**src/rtl/alu_sys_pkg.sv**
```systemverilog
// Shared constants for the ALU command path: opcodes, error byte, widths,
// controller state encoding and ALU function codes.
// Pure declarations; no logic, no latency, no flow control.
package alu_sys_pkg;

    localparam int OPER_WIDTH = 8;
    localparam int OUT_WIDTH  = 2 * OPER_WIDTH;

    localparam logic [7:0] CMD_ALU_OP  = 8'hCC;
    localparam logic [7:0] CMD_ALU_NOP = 8'hDD;
    localparam logic [7:0] ERR_CODE    = 8'hEE;
    localparam logic [7:0] FUN_MAX     = 8'h0E;

    typedef enum logic [3:0] {
        ST_IDLE     = 4'd0,
        ST_GET_A    = 4'd1,
        ST_GET_B    = 4'd2,
        ST_GET_FUN  = 4'd3,
        ST_ALU_RUN  = 4'd4,
        ST_ALU_WAIT = 4'd5,
        ST_SEND_LO  = 4'd6,
        ST_SEND_HI  = 4'd7,
        ST_SEND_ERR = 4'd8
    } ctrl_state_e;

    typedef enum logic [3:0] {
        FUN_ADD   = 4'h0,
        FUN_SUB   = 4'h1,
        FUN_MUL   = 4'h2,
        FUN_DIV   = 4'h3,
        FUN_AND   = 4'h4,
        FUN_OR    = 4'h5,
        FUN_NAND  = 4'h6,
        FUN_NOR   = 4'h7,
        FUN_XOR   = 4'h8,
        FUN_XNOR  = 4'h9,
        FUN_CMPEQ = 4'hA,
        FUN_CMPGT = 4'hB,
        FUN_CMPLT = 4'hC,
        FUN_SHR   = 4'hD,
        FUN_SHL   = 4'hE
    } alu_fun_e;

    // A function byte is usable only if it maps onto one of the codes above.
    function automatic logic fun_is_legal(input logic [7:0] b);
        return (b <= FUN_MAX);
    endfunction

endpackage

```
**src/rtl/alu_cmd_ctrl_if.sv**
```systemverilog
// Bundles the RX, ALU and TX side signals of the command controller.
// No logic, no latency.
// master = controller view; slave = the surrounding RX/ALU/TX blocks.
interface alu_cmd_ctrl_if;
    import alu_sys_pkg::*;

    logic [OPER_WIDTH-1:0] RX_P_DATA;
    logic                  RX_D_VLD;
    logic [OUT_WIDTH-1:0]  ALU_OUT;
    logic                  ALU_OUT_VLD;
    logic                  TX_BUSY;
    logic [OPER_WIDTH-1:0] ALU_A;
    logic [OPER_WIDTH-1:0] ALU_B;
    logic [3:0]            ALU_FUN;
    logic                  ALU_EN;
    logic [7:0]            TX_P_DATA;
    logic                  TX_D_VLD;
    logic                  CTRL_BUSY;
    logic                  TIMEOUT_ERR;

    modport master (
        input  RX_P_DATA, RX_D_VLD, ALU_OUT, ALU_OUT_VLD, TX_BUSY,
        output ALU_A, ALU_B, ALU_FUN, ALU_EN, TX_P_DATA, TX_D_VLD,
               CTRL_BUSY, TIMEOUT_ERR
    );

    modport slave (
        output RX_P_DATA, RX_D_VLD, ALU_OUT, ALU_OUT_VLD, TX_BUSY,
        input  ALU_A, ALU_B, ALU_FUN, ALU_EN, TX_P_DATA, TX_D_VLD,
               CTRL_BUSY, TIMEOUT_ERR
    );

endinterface

```
**src/rtl/alu_tx_serializer.sv**
```systemverilog
// Turns a captured 16-bit result into low-then-high TX bytes, or sends the error byte.
// Latency: byte valid the cycle after a load; next byte the cycle after each transfer.
// Backpressure: o_tx_vld/o_tx_data held while i_tx_busy is high; transfer = vld & !busy.
module alu_tx_serializer
    import alu_sys_pkg::*;
(
    input  logic                 CLK,
    input  logic                 RST,
    input  logic                 i_load_res,
    input  logic [OUT_WIDTH-1:0] i_res,
    input  logic                 i_load_err,
    input  logic                 i_tx_busy,
    output logic [7:0]           o_tx_data,
    output logic                 o_tx_vld,
    output logic                 o_xfer
);

    logic [OUT_WIDTH-1:0] r_result;
    logic                 r_hi_pend;
    logic [7:0]           r_tx_data;
    logic                 r_tx_vld;
    logic                 w_xfer;

    assign w_xfer    = r_tx_vld & ~i_tx_busy;
    assign o_xfer    = w_xfer;
    assign o_tx_data = r_tx_data;
    assign o_tx_vld  = r_tx_vld;

    // Loads only arrive while idle, so they never collide with a pending byte.
    always_ff @(posedge CLK or posedge RST) begin
        if (RST) begin
            r_result  <= '0;
            r_hi_pend <= 1'b0;
            r_tx_data <= '0;
            r_tx_vld  <= 1'b0;
        end else if (i_load_res) begin
            r_result  <= i_res;
            r_tx_data <= i_res[7:0];
            r_tx_vld  <= 1'b1;
            r_hi_pend <= 1'b1;
        end else if (i_load_err) begin
            r_tx_data <= ERR_CODE;
            r_tx_vld  <= 1'b1;
            r_hi_pend <= 1'b0;
        end else if (w_xfer) begin
            if (r_hi_pend) begin
                r_tx_data <= r_result[15:8];
                r_hi_pend <= 1'b0;
            end else begin
                r_tx_vld  <= 1'b0;
            end
        end
    end

endmodule

```
**src/rtl/alu_cmd_ctrl.sv**
```systemverilog
// Parses CC/DD command bytes, drives ALU operands/enable, returns the result as two TX bytes.
// Latency: ALU_EN one cycle after the function byte; first TX byte two cycles after ALU_EN.
// Backpressure: TX held under TX_BUSY; RX bytes outside the parse states are dropped.
module alu_cmd_ctrl
    import alu_sys_pkg::*;
#(
    parameter int ALU_TIMEOUT = 15
)
(
    input  logic           CLK,
    input  logic           RST,
    alu_cmd_ctrl_if.master bus
);

    localparam int                CNT_W    = $clog2(ALU_TIMEOUT + 1);
    // ALU_RUN clears the counter and the error flop adds a cycle, so stopping
    // two short of ALU_TIMEOUT lands the TIMEOUT_ERR pulse ALU_TIMEOUT cycles after ALU_EN.
    localparam logic [CNT_W-1:0]  CNT_LAST = CNT_W'(ALU_TIMEOUT - 2);

    ctrl_state_e          r_state;
    logic [7:0]           r_alu_a;
    logic [7:0]           r_alu_b;
    logic [3:0]           r_alu_fun;
    logic                 r_alu_en;
    logic                 r_busy;
    logic                 r_tmo_err;
    logic [CNT_W-1:0]     r_cnt;

    logic                 w_load_res;
    logic                 w_load_err;
    logic                 w_xfer;
    logic [7:0]           w_tx_data;
    logic                 w_tx_vld;

    assign w_load_res = (r_state == ST_ALU_WAIT) && bus.ALU_OUT_VLD;
    assign w_load_err = (r_state == ST_GET_FUN) && bus.RX_D_VLD && !fun_is_legal(bus.RX_P_DATA);

    // Command sequencer and ALU watchdog; every output is a flop.
    always_ff @(posedge CLK or posedge RST) begin
        if (RST) begin
            r_state   <= ST_IDLE;
            r_alu_a   <= '0;
            r_alu_b   <= '0;
            r_alu_fun <= '0;
            r_alu_en  <= 1'b0;
            r_busy    <= 1'b0;
            r_tmo_err <= 1'b0;
            r_cnt     <= '0;
        end else begin
            r_alu_en  <= 1'b0;
            r_tmo_err <= 1'b0;
            case (r_state)
                ST_IDLE: begin
                    if (bus.RX_D_VLD && bus.RX_P_DATA == CMD_ALU_OP) begin
                        r_state <= ST_GET_A;
                        r_busy  <= 1'b1;
                    end else if (bus.RX_D_VLD && bus.RX_P_DATA == CMD_ALU_NOP) begin
                        r_state <= ST_GET_FUN;
                        r_busy  <= 1'b1;
                    end
                end
                ST_GET_A: begin
                    if (bus.RX_D_VLD) begin
                        r_alu_a <= bus.RX_P_DATA;
                        r_state <= ST_GET_B;
                    end
                end
                ST_GET_B: begin
                    if (bus.RX_D_VLD) begin
                        r_alu_b <= bus.RX_P_DATA;
                        r_state <= ST_GET_FUN;
                    end
                end
                ST_GET_FUN: begin
                    if (bus.RX_D_VLD) begin
                        if (fun_is_legal(bus.RX_P_DATA)) begin
                            r_alu_fun <= bus.RX_P_DATA[3:0];
                            r_alu_en  <= 1'b1;
                            r_state   <= ST_ALU_RUN;
                        end else begin
                            r_state   <= ST_SEND_ERR;
                        end
                    end
                end
                ST_ALU_RUN: begin
                    r_cnt   <= '0;
                    r_state <= ST_ALU_WAIT;
                end
                ST_ALU_WAIT: begin
                    if (bus.ALU_OUT_VLD) begin
                        r_state <= ST_SEND_LO;
                    end else if (r_cnt == CNT_LAST) begin
                        r_tmo_err <= 1'b1;
                        r_state   <= ST_IDLE;
                        r_busy    <= 1'b0;
                    end else begin
                        r_cnt <= r_cnt + 1'b1;
                    end
                end
                ST_SEND_LO: begin
                    if (w_xfer) r_state <= ST_SEND_HI;
                end
                ST_SEND_HI, ST_SEND_ERR: begin
                    if (w_xfer) begin
                        r_state <= ST_IDLE;
                        r_busy  <= 1'b0;
                    end
                end
                default: begin
                    r_state <= ST_IDLE;
                    r_busy  <= 1'b0;
                end
            endcase
        end
    end

    alu_tx_serializer u_tx (
        .CLK        (CLK),
        .RST        (RST),
        .i_load_res (w_load_res),
        .i_res      (bus.ALU_OUT),
        .i_load_err (w_load_err),
        .i_tx_busy  (bus.TX_BUSY),
        .o_tx_data  (w_tx_data),
        .o_tx_vld   (w_tx_vld),
        .o_xfer     (w_xfer)
    );

    assign bus.ALU_A       = r_alu_a;
    assign bus.ALU_B       = r_alu_b;
    assign bus.ALU_FUN     = r_alu_fun;
    assign bus.ALU_EN      = r_alu_en;
    assign bus.CTRL_BUSY   = r_busy;
    assign bus.TIMEOUT_ERR = r_tmo_err;
    assign bus.TX_P_DATA   = w_tx_data;
    assign bus.TX_D_VLD    = w_tx_vld;

endmodule

```
**src/flat_wrapper.sv**
```systemverilog
// flat-port wrapper written by rule: the top's interface ports become plain ports
module alu_cmd_ctrl_flat import alu_sys_pkg::*;
#(
    parameter int ALU_TIMEOUT = 15
)
  (CLK, RST, bus_RX_P_DATA, bus_RX_D_VLD, bus_ALU_OUT, bus_ALU_OUT_VLD, bus_TX_BUSY, bus_ALU_A, bus_ALU_B, bus_ALU_FUN, bus_ALU_EN, bus_TX_P_DATA, bus_TX_D_VLD, bus_CTRL_BUSY, bus_TIMEOUT_ERR);
  alu_cmd_ctrl_if bus_i ();
  input  logic CLK;
  input  logic RST;
  input wire logic [$bits(bus_i.RX_P_DATA)-1:0] bus_RX_P_DATA;
  input wire logic [$bits(bus_i.RX_D_VLD)-1:0] bus_RX_D_VLD;
  input wire logic [$bits(bus_i.ALU_OUT)-1:0] bus_ALU_OUT;
  input wire logic [$bits(bus_i.ALU_OUT_VLD)-1:0] bus_ALU_OUT_VLD;
  input wire logic [$bits(bus_i.TX_BUSY)-1:0] bus_TX_BUSY;
  output wire logic [$bits(bus_i.ALU_A)-1:0] bus_ALU_A;
  output wire logic [$bits(bus_i.ALU_B)-1:0] bus_ALU_B;
  output wire logic [$bits(bus_i.ALU_FUN)-1:0] bus_ALU_FUN;
  output wire logic [$bits(bus_i.ALU_EN)-1:0] bus_ALU_EN;
  output wire logic [$bits(bus_i.TX_P_DATA)-1:0] bus_TX_P_DATA;
  output wire logic [$bits(bus_i.TX_D_VLD)-1:0] bus_TX_D_VLD;
  output wire logic [$bits(bus_i.CTRL_BUSY)-1:0] bus_CTRL_BUSY;
  output wire logic [$bits(bus_i.TIMEOUT_ERR)-1:0] bus_TIMEOUT_ERR;
  assign bus_i.RX_P_DATA = bus_RX_P_DATA;
  assign bus_i.RX_D_VLD = bus_RX_D_VLD;
  assign bus_i.ALU_OUT = bus_ALU_OUT;
  assign bus_i.ALU_OUT_VLD = bus_ALU_OUT_VLD;
  assign bus_i.TX_BUSY = bus_TX_BUSY;
  assign bus_ALU_A = bus_i.ALU_A;
  assign bus_ALU_B = bus_i.ALU_B;
  assign bus_ALU_FUN = bus_i.ALU_FUN;
  assign bus_ALU_EN = bus_i.ALU_EN;
  assign bus_TX_P_DATA = bus_i.TX_P_DATA;
  assign bus_TX_D_VLD = bus_i.TX_D_VLD;
  assign bus_CTRL_BUSY = bus_i.CTRL_BUSY;
  assign bus_TIMEOUT_ERR = bus_i.TIMEOUT_ERR;
  alu_cmd_ctrl #(.ALU_TIMEOUT(ALU_TIMEOUT)) u_core (.CLK(CLK), .RST(RST), .bus(bus_i));
endmodule
```
**config.mk**
```make
export PLATFORM = ihp-sg13g2
export DESIGN_NAME = alu_cmd_ctrl_flat
export DESIGN_NICKNAME = d
export VERILOG_FILES = /design/src/rtl/alu_sys_pkg.sv /design/src/rtl/alu_cmd_ctrl_if.sv /design/src/rtl/alu_tx_serializer.sv /design/src/rtl/alu_cmd_ctrl.sv /design/src/flat_wrapper.sv
export SDC_FILE = /design/constraint.sdc
export NUM_CORES = 1
export LEC_CHECK = 0
export BUFFER_PORTS_ARGS = -buffer_cell sg13g2_buf_2
export CORE_MARGIN = 18
export CORE_UTILIZATION = 25
export CTS_CLUSTER_DIAMETER = 80
export DETAILED_ROUTE_END_ITERATION = 6
export PLACE_DENSITY = 0.48
export SYNTH_ARGS = -nofsm -noshare
export SYNTH_HDL_FRONTEND = slang
export SYNTH_HIERARCHICAL = 1
export SYNTH_SLANG_ARGS = --single-unit
```
**constraint.sdc**
```tcl
create_clock -name CLK -period 2.29 [get_ports CLK]
set_clock_uncertainty 0.2 [all_clocks]
set_input_delay 0.458 -clock CLK [delete_from_list [all_inputs] [get_ports CLK]]
set_output_delay 0.458 -clock CLK [all_outputs]
set_load 0.02 [all_outputs]
```
; Word-level counts from Yosys, hierarchy flattened
; Index checks and enable logic that the tools add are counted.
[totals]
register_bits = 57
latch_bits = 0
ram_bits = 0
mem_bits_ro = 0
inputBits = 29
out_inout_bits = 32
word_cells = 95
n_memories = 0
[classes]
add_sub_neg = 1
multipliers = 0
div = 0
magnitude_cmp = 1
n_eq_ne = 22
shifts = 0
n_mux = 36
bitwise_logic = 3
reduce_logical = 20
[ops]
columns = op, n
row1 = 4-bit two-way mux, 12
row2 = 8-bit two-way mux, 4
row3 = 4-bit case mux with 8 select lines, 1
row4 = 1-bit two-way mux, 17
row5 = "4-bit by 3-bit equality test with 1-bit output, second input constant", 4
row6 = "8-bit equality test, second input constant", 2
row7 = "2-bit inequality test, second input constant", 8
row8 = "4-bit by 2-bit equality test with 1-bit output, second input constant", 2
row9 = "4-bit equality test, second input constant", 2
row10 = "8-bit by 4-bit <= comparator with 1-bit output, second input constant", 1
row11 = 4-bit case mux with 2 select lines, 1
row12 = 2-bit AND reduction, 4
row13 = 7-bit AND reduction, 1
row14 = "3-bit inequality test, second input constant", 2
row15 = 3-bit AND reduction, 2
row16 = 3-bit nonzero test, 2
row17 = 1-bit logical AND, 5
row18 = 5-bit AND reduction, 1
row19 = 5-bit OR reduction, 1
row20 = "4-bit by 1-bit adder with 4-bit output, second input constant", 1
row21 = "4-bit by 1-bit equality test with 1-bit output, second input constant", 1
row22 = 4-bit logical NOT, 1
row23 = 1-bit case mux with 4 select lines, 1
row24 = "3-bit by 1-bit inequality test with 1-bit output, second input constant", 1
row25 = 5 further kinds, 6

; Depth between registers and ports, before layout
; Gate-level depths: netlist (run 1).
[depth]
ltp_word = 5
depth_mapped = 9
depth_no_buf = 9

; Modules after synthesis
; Netlist (run 1), hierarchy kept.
[modules_own_cells]
columns = module, instances, cells_per_inst, area_each_um2, seq_area_each_um2
row1 = alu_cmd_ctrl, 1, 143, 2703.3, 1518.7
row2 = alu_tx_serializer, 1, 71, 1460.6, 881.8

; Worst setup path after synthesis (run 1)
; Ideal clock, no wire load.
[synth_path]
path_kind = input to register
startpoint = input port bus_TX_BUSY
endpoint = register u_core.u_tx.r_tx_data[0], in the netlist u_core/u_tx/o_tx_data[0]
setup_ns = 0.122
t_arrival_ns = 1.525
required_ns = 1.968
path_slack_ns = 0.443
cell_stages = 9
path_buffers = 0
path_cell_list = nor2b_1 -> nand3b_1 -> o21ai_1 -> a22oi_1 -> nand2_1 -> nor2_1 -> nor2_2 -> nand2_2 -> mux2_1
[synth_between]
elab_chain_cells = 4
[synth_rtl]
columns = element, line_no
row1 = from (decl), flat_wrapper.sv:14  ; input wire logic [$bits(bus_i.TX_BUSY)-1:0] bus_TX_BUSY;
row2 = 1-bit NOT, alu_tx_serializer.sv:24  ; assign w_xfer = r_tx_vld & ~i_tx_busy;
row3 = 1-bit bitwise AND, alu_tx_serializer.sv:24
row4 = 3-bit nonzero test (no line), --
row5 = 2-bit AND reduction (no line), --
row6 = to (signal assigned), alu_tx_serializer.sv:38  ; r_tx_data <= i_res[7:0];
row7 = to (signal assigned), alu_tx_serializer.sv:47  ; r_tx_data <= r_result[15:8];
row8 = to (decl), alu_tx_serializer.sv:20  ; logic [7:0] r_tx_data;
; Every way passes these cells.
; A chain may end at the register's enable or synchronous reset.

==> reports/summary.txt, run 1 <==
================================================================================
Worst R2R Setup Slack                                                    0.46 ns
Tap Cells                                                                      0
Combinational share of power                                               0.313
GPL Wtd Cong                                                              0.5167
Share of power burned in registers                                         0.573
Number of cells traversed by the worst register-to-register path               9
Std cell rows                                                                 33
Starting density of the core                                              0.2595
Layout Nets                                                                  324
Avg WL per Cell                                                         28.02 um
Leakage Power                                                           713.5 nW
RSZ-0062 raised after global routing                                       false
Gate count after technology mapping                                          214
Portion of the post-synthesis area used by sequential elements            0.5765
Clock insertion delay at the later pin of the skew report                0.24 ns
Clock tree from TritonCTS                                                   done
Via density per instance                                                   6.013
Fraction of final layout cells with drive strength greater than 1         0.2400
Antenna violations before repair                                               0
CP arrival                                                               1.74 ns
P per Cell Area                                                     621.5 nW/um^2
GRT Residual Overflow                                                          0
Flip-flop and latch count after synthesis                                     49
Crit path launch type                                                   register
Die Span X                                                              165.1 um
Wire length of the first global-routing pass                            12.85 mm
All-Layer GR Usage                                                       0.04319
Max-slew violation total from the final report                                 0
DPL Wire Length                                                         6.589 mm
Clock Tree Root                                                     sg13g2_buf_4
TNS Setup                                                                   0 ns
Post CTS Setup Buffer Count                                                    0
Top flip-flop cell by instance count after synthesis                sg13g2_dfrbpq_1
I/O pin total                                                                 61
Mean area per synthesized cell                                       19.46 sq um
Max-fanout violation count                                                     0
Area of the die                                                     27,240 sq um
Number of remaining DRC errors                                                 0
Synth warn                                                                     5
H-tree depth                                                                   3
Element type at the critical path end                                   register
Worst flop-to-flop path startpoint                                  u_core/r_cnt[0]$_DFFE_PP0P_
Total of max-cap violations                                                    0
Hold-critical path endpoint                                         u_core/bus.ALU_B[6]$_DFFE_PP0P_
Least-Margin Pin Slew                                                  0.3074 ns
Achievable frequency                                                  0.5470 GHz
Final critical delay including setup and external delays                1.828 ns
Top fanout value on the critical path                                          7
Quantity of I/O buffers inserted on ports                                     60
Number of hold violations in the final report                                  0
Endpoint of the worst-slack reg-to-reg timing path                  u_core/u_tx/o_tx_data[2]$_DFFE_PP0P_
Share of the clock period used by the worst path after layout             0.7983
Syn nets                                                                     243
Result of the run                                                   finished, final reports clean
Class of the most critical setup path                                 reg -> reg
Number of buffers inserted by hold repair at cts                               0
Vias in the first global route                                             2,026
Total clock buffers created by CTS                                             9
Maximum number of pins on one net before global-route repair                   9
Post-synth cell types                                                         26
Total number of vias                                                       1,804
# setup viols final                                                            0
Largest voltage drop on the vdd net                                     2.873 mV
Area growth from synthesis to layout                                      18.43%
Clock share of power                                                       0.114
Switching power summed over all nets                                 0.0008122 W
Clock Tree Buf Depth                                                           2
Rel. slew slack                                                           0.8774
Switching share of power                                                  0.2650
Placeable Area                                                      16,050 sq um
Int Pwr                                                               0.002252 W
Number of nets with antenna violations after routing                           0
Total wire length after detailed routing                                8.406 mm
Pre-antenna DRT Iters                                                          4
Combined area of all synthesized cells                                4164 sq um
Worst min path class                                                  reg -> reg
Total clock sinks                                                             49
Post-CTS Resized                                                               0
Iter 0 DRT Violations                                                         62
Die Ht                                                                  165.1 um
Cell depth of the worst hold path                                              2
Required time at the endpoint of the critical path                       2.21 ns
Startpoint of the tightest hold check path                          u_core/bus.ALU_B[6]$_DFFE_PP0P_
CTS clk-pin slew, worst paths                                            0.05 ns
Minimum hold slack                                                    0.08907 ns
# diodes                                                                       0
================================================================================
-- sequential cells by signal (all words and copies together), names as in the netlist, 4 cells and up --
signal,flops
u_core/bus.ALU_A,8
u_core/bus.ALU_B,8
u_core/bus.ALU_FUN,4
u_core/r_cnt,4
u_core/r_state,4
u_core/u_tx/o_tx_data,8
u_core/u_tx/r_result,8
-- layout by cell type (no fill, tap or decap), types with 6 or more instances in the layout --
master | netlist | final
sg13g2_buf_2 | 2 | 60
sg13g2_dfrbpq_1 | 49 | 49
sg13g2_mux2_1 | 33 | 33
sg13g2_inv_1 | 19 | 26
sg13g2_o21ai_1 | 17 | 17
sg13g2_buf_1 | 2 | 16
sg13g2_a21oi_1 | 13 | 13
sg13g2_nand2_1 | 12 | 12
sg13g2_nor3_1 | 11 | 11
sg13g2_nor2_1 | 10 | 10
sg13g2_buf_4 | 2 | 9
sg13g2_nand4_1 | 8 | 8
sg13g2_a22oi_1 | 6 | 6
-- worst max path at each step --
stage                                startpoint                              endpoint  slack, ns  depth (start not counted)
finish              u_core/r_cnt[0]$_DFFE_PP0P_  u_core/u_tx/o_tx_data[2]$_DFFE_PP0P_       0.46                          9
global route        u_core/r_cnt[0]$_DFFE_PP0P_  u_core/u_tx/o_tx_data[3]$_DFFE_PP0P_       0.30                          9
CTS                 u_core/r_cnt[0]$_DFFE_PP0P_  u_core/u_tx/o_tx_data[2]$_DFFE_PP0P_       0.45                          9
detailed placement                  bus_TX_BUSY  u_core/u_tx/o_tx_data[2]$_DFFE_PP0P_       0.31                         11
global placement                    bus_TX_BUSY  u_core/u_tx/o_tx_data[2]$_DFFE_PP0P_       0.37                         11
floorplan                           bus_TX_BUSY  u_core/u_tx/o_tx_data[0]$_DFFE_PP0P_       0.44                          9
-- final cells by class --
type | count | area, sq um
Inverter | 19 | 103.4
Clock inverter | 7 | 38.10
Multi-Input combinational cell | 140 | 1598
Fill cell | 1085 | 11120
Timing Repair Buffer | 76 | 660.4
Sequential cell | 49 | 2400
Clock buffer | 9 | 130.6
-- cell families after synthesis --
family | count (synthesis) | synth area share
AOI/OAI and AO/OA | 40 | 0.09320
and+or+nand+nor | 66 | 0.1434
DFF | 49 | 0.5765
muxes | 33 | 0.1438
xor gates and xnor gates | 1 | 0.003486
buffers and inverters | 25 | 0.03965
-- power by group through the flow --
stage	registers (W)	clock network (W)	logic (W)
CTS	0.00176	0.000369	0.000969
finish	0.00176	0.000351	0.000958
detailed placement	0.00178	0	0.000966
global route	0.00179	0.000399	0.00105
global placement	0.00179	0	0.000960
floorplan	0.00188	0	0.000530
-- cells in the mapped netlist, types with 4 or more instances --
cell type / number / share of area
sg13g2_dfrbpq_1: 49 / 0.58
sg13g2_mux2_1: 33 / 0.14
sg13g2_inv_1: 19 / 0.025
sg13g2_o21ai_1: 17 / 0.037
sg13g2_a21oi_1: 13 / 0.028
sg13g2_nand2_1: 12 / 0.021
sg13g2_nor3_1: 11 / 0.024
sg13g2_nor2_1: 10 / 0.017
sg13g2_nand4_1: 8 / 0.021
sg13g2_a22oi_1: 6 / 0.016
sg13g2_nand2b_1: 5 / 0.011
sg13g2_nand3_1: 5 / 0.011
sg13g2_a21o_1: 4 / 0.012
-- worst max-delay path, stage by stage (launching register included) --
cell             delay (ns)
sg13g2_dfrbpq_1        0.24
sg13g2_nor2b_2         0.14
sg13g2_nand3_1         0.16
sg13g2_o21ai_1         0.29
sg13g2_nand2_1         0.12
sg13g2_nor2_1          0.12
sg13g2_buf_1           0.18
sg13g2_nor3_1          0.06
sg13g2_a21oi_1         0.08
sg13g2_mux2_1          0.10
-- per-stage QoR --
stage | util | cell area (sq um) | total power [W] | worst slack, ns | cells
6_report | 0.3073 | 4932 | 0.003065 | 0.4618 | 300
5_1_grt | 0.3073 | 4932 | 0.003243 | 0.2982 | 300
4_1_cts | 0.3073 | 4932 | 0.003102 | 0.4519 | 300
3_5_place_dp | 0.2968 | 4763 | 0.002746 | 0.3116 | 284
3_3_place_gp | 0.2968 | 4763 | 0.002745 | 0.3675 | 284
2_1_floorplan | - | 4164 | 0.002407 | 0.4432 | 214
-- routing by layer --
| metal | global-route usage | part of all wire | vias to the layer above | wire length [um] |
|---|---|---|---|---|
| Metal5 | 0 | 0 | - | 0 |
| Metal4 | 0 | 0.0023 | 0 | 19 |
| Metal3 | 0.08435 | 0.55 | 6 | 4651 |
| Metal2 | 0.08825 | 0.44 | 843 | 3735 |
| Metal1 | - | - | 955 | - |
Power figures use the tool's default switching activity.
==> inputs of run 2 (changes only) <==
==> constraint.sdc (replaced) <==
create_clock -name CLK -period 1.85 [get_ports CLK]
set_clock_uncertainty 0.2 [all_clocks]
set_input_delay 0.37 -clock CLK [delete_from_list [all_inputs] [get_ports CLK]]
set_output_delay 0.37 -clock CLK [all_outputs]
set_load 0.02 [all_outputs]
==> run 2 against run 1 <==
  * Setup slack got worse by 0.24 ns
  * Register-to-register slack got worse by 0.24 ns
  * Sequential share of layout area decreased by 0.86 points
  * Critical path type unchanged
  * Largest power group unchanged
  * Highest routed layer unchanged
==> reports/summary.txt, run 2 (synthesis gave the netlist of run 1 again) <==
================================================================================
Largest voltage drop on the vdd net                                     5.803 mV   +100%
Number of cells traversed by the worst register-to-register path               9   unchanged
Leading cell type in the layout, fill and taps excluded             sg13g2_buf_2
P per Cell Area                                                     759.3 nW/um^2   +22%
DPL Wire Length                                                         6.740 mm   +2.3%
Final critical delay including setup and external delays                1.624 ns   -0.2047 ns
Via density per instance                                                   5.866   -2.4%
Iter 0 DRT Violations                                                         59   -4.8%
Total clock buffers created by CTS                                             9   unchanged
Crit path launch type                                                   register
Area growth from synthesis to layout                                      20.57%
GPL Wtd Cong                                                              0.5146   -0.41%
Minimum hold slack                                                    0.09247 ns   +0.003398 ns
Total number of vias                                                       1,801   -0.17%
Die Span X                                                              165.1 um   unchanged
Cell depth of the worst hold path                                              2   unchanged
Worst min path class                                                  reg -> reg
Top fanout value on the critical path                                          8   +1
Maximum number of pins on one net before global-route repair                   9   unchanged
Number of nets with antenna violations after routing                           0   unchanged
RSZ-0062 raised after global routing                                       false
Tap Cells                                                                      0   unchanged
Cell with the biggest individual delay on the critical path         sg13g2_dfrbpq_1
Class of the most critical setup path                                 reg -> reg
Worst flop-to-flop path startpoint                                  u_core/u_tx/o_tx_vld$_DFFE_PP0P_
Number of remaining DRC errors                                                 0   unchanged
Total of max-cap violations                                                    0   unchanged
Setup slack after layout                                               0.2265 ns   -0.2353 ns
Rel. slew slack                                                           0.8584   -0.01900
Number of hold violations in the final report                                  0   unchanged
Pwr Total                                                             0.003812 W   +24%
GRT Residual Overflow                                                          0   unchanged
Wire length of the first global-routing pass                            13.08 mm   +1.8%
Total clock sinks                                                             49   unchanged
TNS Setup                                                                   0 ns   unchanged
CTS clk-pin slew, worst paths                                            0.05 ns   about the same
Avg WL per Cell                                                         27.54 um   -1.7%
Metal2 Routed Length                                                    3.831 mm   +2.6%
Total wire length after detailed routing                                8.456 mm   +0.59%
Area of the die                                                     27,240 sq um   unchanged
Capturing instance or port of the critical path                     u_core/u_tx/o_tx_data[0]$_DFFE_PP0P_
Least-Margin Pin Slew                                                  0.3550 ns   +0.04764 ns
Fraction of final layout cells with drive strength greater than 1         0.2508   +0.01081
Placeable Area                                                      16,050 sq um   unchanged
List of cells traversed by the critical path                        nor2b_1 > nand3b_1 > o21ai_1 > a22oi_1 > nand2_1 > nor2_1 > nor2_2 > nand2_2 > mux2_1
Leakage Power                                                           706.8 nW   -0.94%
Std cell rows                                                                 33   unchanged
Required time at the endpoint of the critical path                       1.77 ns   -0.44 ns
Antenna violations before repair                                               0   unchanged
Achievable frequency                                                  0.6159 GHz   +13%
Largest stage delay, worst path                                          0.22 ns   -0.07 ns
Most frequent cells in the layout                                   sg13g2_buf_2 (63), sg13g2_dfrbpq_1 (49), sg13g2_mux2_1 (33)
I/O pin total                                                                 61   unchanged
All-Layer GR Usage                                                       0.04364   +0.0004434
Metal4 routed WL                                                           62 um   +230%
Die Ht                                                                  165.1 um   unchanged
Final Util                                                                0.3129   +0.005540
Clock Tree Buf Depth                                                           2   unchanged
Clock tree from TritonCTS                                                   done
Worst setup startpoint                                              u_core/u_tx/o_tx_vld$_DFFE_PP0P_
H-tree depth                                                                   3   unchanged
Layout Nets                                                                  331   +2.2%
Number of buffers inserted by hold repair at cts                               0   unchanged
Share of the clock period used by the worst path after layout             0.8776   +0.07925
Clock insertion delay at the later pin of the skew report                0.23 ns   about the same
Result of the run                                                   finished, final reports clean
Vias in the first global route                                             2,022   -0.20%
Pre-antenna DRT Iters                                                          4   unchanged
Metal3 Wirelength                                                       4.562 mm   -1.9%
Starting density of the core                                              0.2595   unchanged
Endpoint of the worst-slack reg-to-reg timing path                  u_core/u_tx/o_tx_data[0]$_DFFE_PP0P_
# diodes                                                                       0   unchanged
# setup viols final                                                            0   unchanged
Worst R2R Setup Slack                                                    0.23 ns   -0.24 ns
Element type at the critical path end                                   register
Quantity of I/O buffers inserted on ports                                     60   unchanged
Clock Tree Root                                                     sg13g2_buf_4
Worst slack, placed                                                   0.03727 ns   -0.2743 ns
Max-slew violation total from the final report                                 0   unchanged
Max-fanout violation count                                                     0   unchanged
CP arrival                                                               1.55 ns   -0.19 ns
================================================================================
## run 2: cell count changes in the layout (fill, tap and decap cells not counted)
| cell | change |
|---|---|
| sg13g2_buf_8 | +2 |
| sg13g2_buf_2 | +3 |
| sg13g2_buf_1 | +2 |
## run 2: per-layer routing
| layer | up-vias | track usage | part of all wire |
|---|---|---|---|
| Metal1 | 971 | - | - |
| Metal2 | 812 | 0.09178 | 0.45 |
| Metal3 | 18 | 0.08317 | 0.54 |
| Metal4 | 0 | 0 | 0.0073 |
| Metal5 | - | 0 | 0 |
## run 2: area by class of cell
class | instances | area (sq um)
fillers | 1090 | 11030
flip-flops and latches | 49 | 2400
multi-input cells | 140 | 1598
repair buffers | 83 | 749.3
clock buffers | 9 | 130.6
inverters | 19 | 103.4
clock inverters | 7 | 38.10
## run 2: critical path: cells and delay by family (launching register included)
kind            cells  cell delay, ns
simple gates        6            0.73
mux                 1            0.19
flops               1            0.22
compound gates      2            0.17
## run 2: how the worst min path moves through the flow
stage,from,end,slack [ns]
CTS,bus_ALU_OUT[13],u_core/u_tx/r_result[13]$_DFFE_PP0P_,0.09
global route,bus_ALU_OUT[13],u_core/u_tx/r_result[13]$_DFFE_PP0P_,0.07
detailed placement,u_core/bus.ALU_A[6]$_DFFE_PP0P_,u_core/bus.ALU_A[6]$_DFFE_PP0P_,0.08
floorplan,u_core/u_tx/r_result[8]$_DFFE_PP0P_,u_core/u_tx/r_result[8]$_DFFE_PP0P_,0.07
finish,u_core/bus.ALU_A[6]$_DFFE_PP0P_,u_core/bus.ALU_A[6]$_DFFE_PP0P_,0.09
global placement,u_core/bus.ALU_A[6]$_DFFE_PP0P_,u_core/bus.ALU_A[6]$_DFFE_PP0P_,0.07
## run 2: stage by stage
stage,instances,area (sq um)
2_1_floorplan,214,4164
3_5_place_dp,290,4843
3_3_place_gp,290,4843
6_report,307,5020
4_1_cts,306,5011
5_1_grt,307,5020
## run 2: repair_timing
action,in CTS,in global routing
resized for setup,0,1
setup buffers,0,1
setup endpoints to repair,0,8
hold endpoints to repair,0,0
## run 2: report_power, final
group	internal [W]	switching (W)	total (W)
logic	0.000583	0.000616	0.00120
clock network	0.000191	0.000242	0.000433
registers	0.00203	0.000154	0.00218
total	0.00280	0.00101	0.00381
==> inputs of run 3 (changes only) <==
--- a/config.mk
+++ b/config.mk
@@ -8,6 +8,7 @@
 export BUFFER_PORTS_ARGS = -buffer_cell sg13g2_buf_2
 export CORE_MARGIN = 18
 export CORE_UTILIZATION = 25
+export CTS_BUF_LIST = sg13g2_buf_8
 export CTS_CLUSTER_DIAMETER = 80
 export DETAILED_ROUTE_END_ITERATION = 6
 export PLACE_DENSITY = 0.48
==> run 3 against run 2 <==
  * Clock power increased by 49%
  * Register-to-register slack about the same
  * Global-route usage about the same
  * Critical endpoint unchanged
  * Routed wire length increased by 0.60%
  * Setup slack improved by 0.0093 ns
==> reports/summary.txt, run 3 (synthesis gave the netlist of run 1 again) <==
================================================================================
Layout Nets                                                                  331   unchanged
Count of non-filler cells in the finished layout                             307   unchanged
Total clock sinks                                                             49   unchanged
Least-Margin Pin Slew                                                  0.3555 ns   +0.0004606 ns
Leakage Power                                                           704.9 nW   -0.28%
Tap Cells                                                                      0   unchanged
Top fanout value on the critical path                                          8   unchanged
Die Span X                                                              165.1 um   unchanged
Final Util                                                                0.3180   +0.005089
Endpoint of the worst-slack reg-to-reg timing path                  u_core/u_tx/o_tx_data[0]$_DFFE_PP0P_
Final critical delay including setup and external delays                1.614 ns   -0.009301 ns
Number of remaining DRC errors                                                 0   unchanged
Wire length of the first global-routing pass                            13.10 mm   +0.17%
Post-Layout Inst Area                                                 5102 sq um   +1.6%
All-Layer GR Usage                                                       0.04393   +0.0002956
TNS Setup                                                                   0 ns   unchanged
GPL Wtd Cong                                                              0.5146   unchanged
Quantity of I/O buffers inserted on ports                                     60   unchanged
Share of the clock period used by the worst path after layout             0.8725   -0.005028
Number of buffers inserted by hold repair at cts                               0   unchanged
Metal3 Wirelength                                                       4.559 mm   about the same
Clock tree from TritonCTS                                                   done
Result of the run                                                   finished, final reports clean
CTS clk-pin slew, worst paths                                            0.03 ns   -0.02 ns
Fraction of final layout cells with drive strength greater than 1         0.2508   unchanged
Worst min path class                                                  reg -> reg
Total of max-cap violations                                                    0   unchanged
Capturing instance or port of the critical path                     u_core/u_tx/o_tx_data[0]$_DFFE_PP0P_
Largest voltage drop on the vdd net                                     6.332 mV   +9.1%
I/O pin total                                                                 61   unchanged
DPL Wire Length                                                         6.740 mm   unchanged
Element type at the critical path end                                   register
Number of hold violations in the final report                                  0   unchanged
Pre-antenna DRT Iters                                                          4   unchanged
Required time at the endpoint of the critical path                       1.71 ns   -0.06 ns
Placeable Area                                                      16,050 sq um   unchanged
Total clock buffers created by CTS                                             9   unchanged
Total number of vias                                                       1,801   unchanged
H-tree depth                                                                   3   unchanged
Pwr Total                                                             0.004033 W   +5.8%
Clock Tree Buf Depth                                                           2   unchanged
Antenna violations before repair                                               0   unchanged
Cell area reported after detailed placement                           4843 sq um   unchanged
RSZ-0062 raised after global routing                                       false
Avg WL per Cell                                                         27.71 um   +0.60%
Worst R2R Setup Slack                                                    0.24 ns   about the same
Most frequent cells in the layout                                   sg13g2_buf_2 (63), sg13g2_dfrbpq_1 (49), sg13g2_mux2_1 (33)
Die Ht                                                                  165.1 um   unchanged
Starting density of the core                                              0.2595   unchanged
# diodes                                                                       0   unchanged
CP arrival                                                               1.47 ns   -0.08 ns
Worst flop-to-flop path startpoint                                  u_core/r_state[1]$_DFFE_PP0P_
Clock Tree Root                                                     sg13g2_buf_8
Max-slew violation total from the final report                                 0   unchanged
Metal4 routed WL                                                           13 um   -79%
Vias in the first global route                                             2,018   -0.20%
Number of cells traversed by the worst register-to-register path               8   -1
Crit path launch type                                                   register
# setup viols final                                                            0   unchanged
Class of the most critical setup path                                 reg -> reg
Worst setup startpoint                                              u_core/r_state[1]$_DFFE_PP0P_
Number of nets with antenna violations after routing                           0   unchanged
Std cell rows                                                                 33   unchanged
Total wire length after detailed routing                                8.507 mm   +0.60%
Clock insertion delay at the later pin of the skew report                0.17 ns   -0.06 ns
Maximum number of pins on one net before global-route repair                   9   unchanged
Area of the die                                                     27,240 sq um   unchanged
GRT Residual Overflow                                                          0   unchanged
P per Cell Area                                                     790.4 nW/um^2   +4.1%
Area growth from synthesis to layout                                      22.53%
Leading cell type in the layout, fill and taps excluded             sg13g2_buf_2
Max-fanout violation count                                                     0   unchanged
Rel. slew slack                                                           0.8582   about the same
Achievable frequency                                                  0.6195 GHz   +0.58%
DP Cell Count                                                                290   unchanged
Via density per instance                                                   5.866   unchanged
Iter 0 DRT Violations                                                         67   +14%
Metal2 Routed Length                                                    3.933 mm   +2.7%
================================================================================
## run 3: cell types whose count changed in the layout (fill, tap and decap cells not counted)
cell / previous run / this run
sg13g2_buf_4: 9 / 0
sg13g2_buf_8: 2 / 11
## run 3: how the worst min path moves through the flow
stage          slack, ns                             endpoint                                start  cells past startpoint
2_1_floorplan       0.07  u_core/u_tx/r_result[8]$_DFFE_PP0P_  u_core/u_tx/r_result[8]$_DFFE_PP0P_                      2
3_3_place_gp        0.07      u_core/bus.ALU_A[6]$_DFFE_PP0P_      u_core/bus.ALU_A[6]$_DFFE_PP0P_                      2
3_5_place_dp        0.08      u_core/bus.ALU_A[6]$_DFFE_PP0P_      u_core/bus.ALU_A[6]$_DFFE_PP0P_                      2
4_1_cts             0.09      u_core/bus.ALU_A[6]$_DFFE_PP0P_      u_core/bus.ALU_A[6]$_DFFE_PP0P_                      2
5_1_grt             0.11      u_core/bus.ALU_A[6]$_DFFE_PP0P_      u_core/bus.ALU_A[6]$_DFFE_PP0P_                      2
6_report            0.08      u_core/bus.ALU_A[6]$_DFFE_PP0P_      u_core/bus.ALU_A[6]$_DFFE_PP0P_                      2
## run 3: routing by layer
| metal | vias up | track usage | share of wire |
|---|---|---|---|
| Metal5 | - | 0 | 0 |
| Metal4 | 0 | 0 | 0.0015 |
| Metal3 | 6 | 0.08199 | 0.54 |
| Metal2 | 825 | 0.09464 | 0.46 |
| Metal1 | 970 | - | - |
## run 3: stage by stage
step	hold WS [ns]	setup WS (ns)
after floorplan	0.07108	0.09123
after global placement	0.07436	0.08251
after detailed placement	0.07570	0.03727
after CTS	0.08516	0.1531
after global routing	0.1061	0.05435
final	0.08482	0.2358
## run 3: worst max-delay path, stage by stage (launching register included)
cell             delay [ns]
sg13g2_dfrbpq_1        0.23
sg13g2_nor2_1          0.21
sg13g2_o21ai_1         0.11
sg13g2_a22oi_1         0.12
sg13g2_nand2_1         0.10
sg13g2_nor2_1          0.12
sg13g2_nor2_2          0.08
sg13g2_nand2_2         0.14
sg13g2_mux2_1          0.19
## run 3: power breakdown
group,internal (W),total [W],switching (W)
logic,0.000583,0.00120,0.000617
clock network,0.000369,0.000646,0.000276
registers,0.00203,0.00219,0.000154
total,0.00298,0.00403,0.00105
## run 3: final cells by class
| type | instances | area [sq um] |
|---|---|---|
| Clock buffer | 9 | 212.3 |
| Clock inverter | 7 | 38.10 |
| Fill cell | 1084 | 10940 |
| Inverter | 19 | 103.4 |
| Multi-Input combinational cell | 140 | 1598 |
| Sequential cell | 49 | 2400 |
| Timing Repair Buffer | 83 | 749.3 |
## run 3: timing repair
item | 4_1_cts | 5_1_grt
endpoints found under the setup margin | 0 | 8
gates resized for setup | 0 | 1
setup buffers | 0 | 1
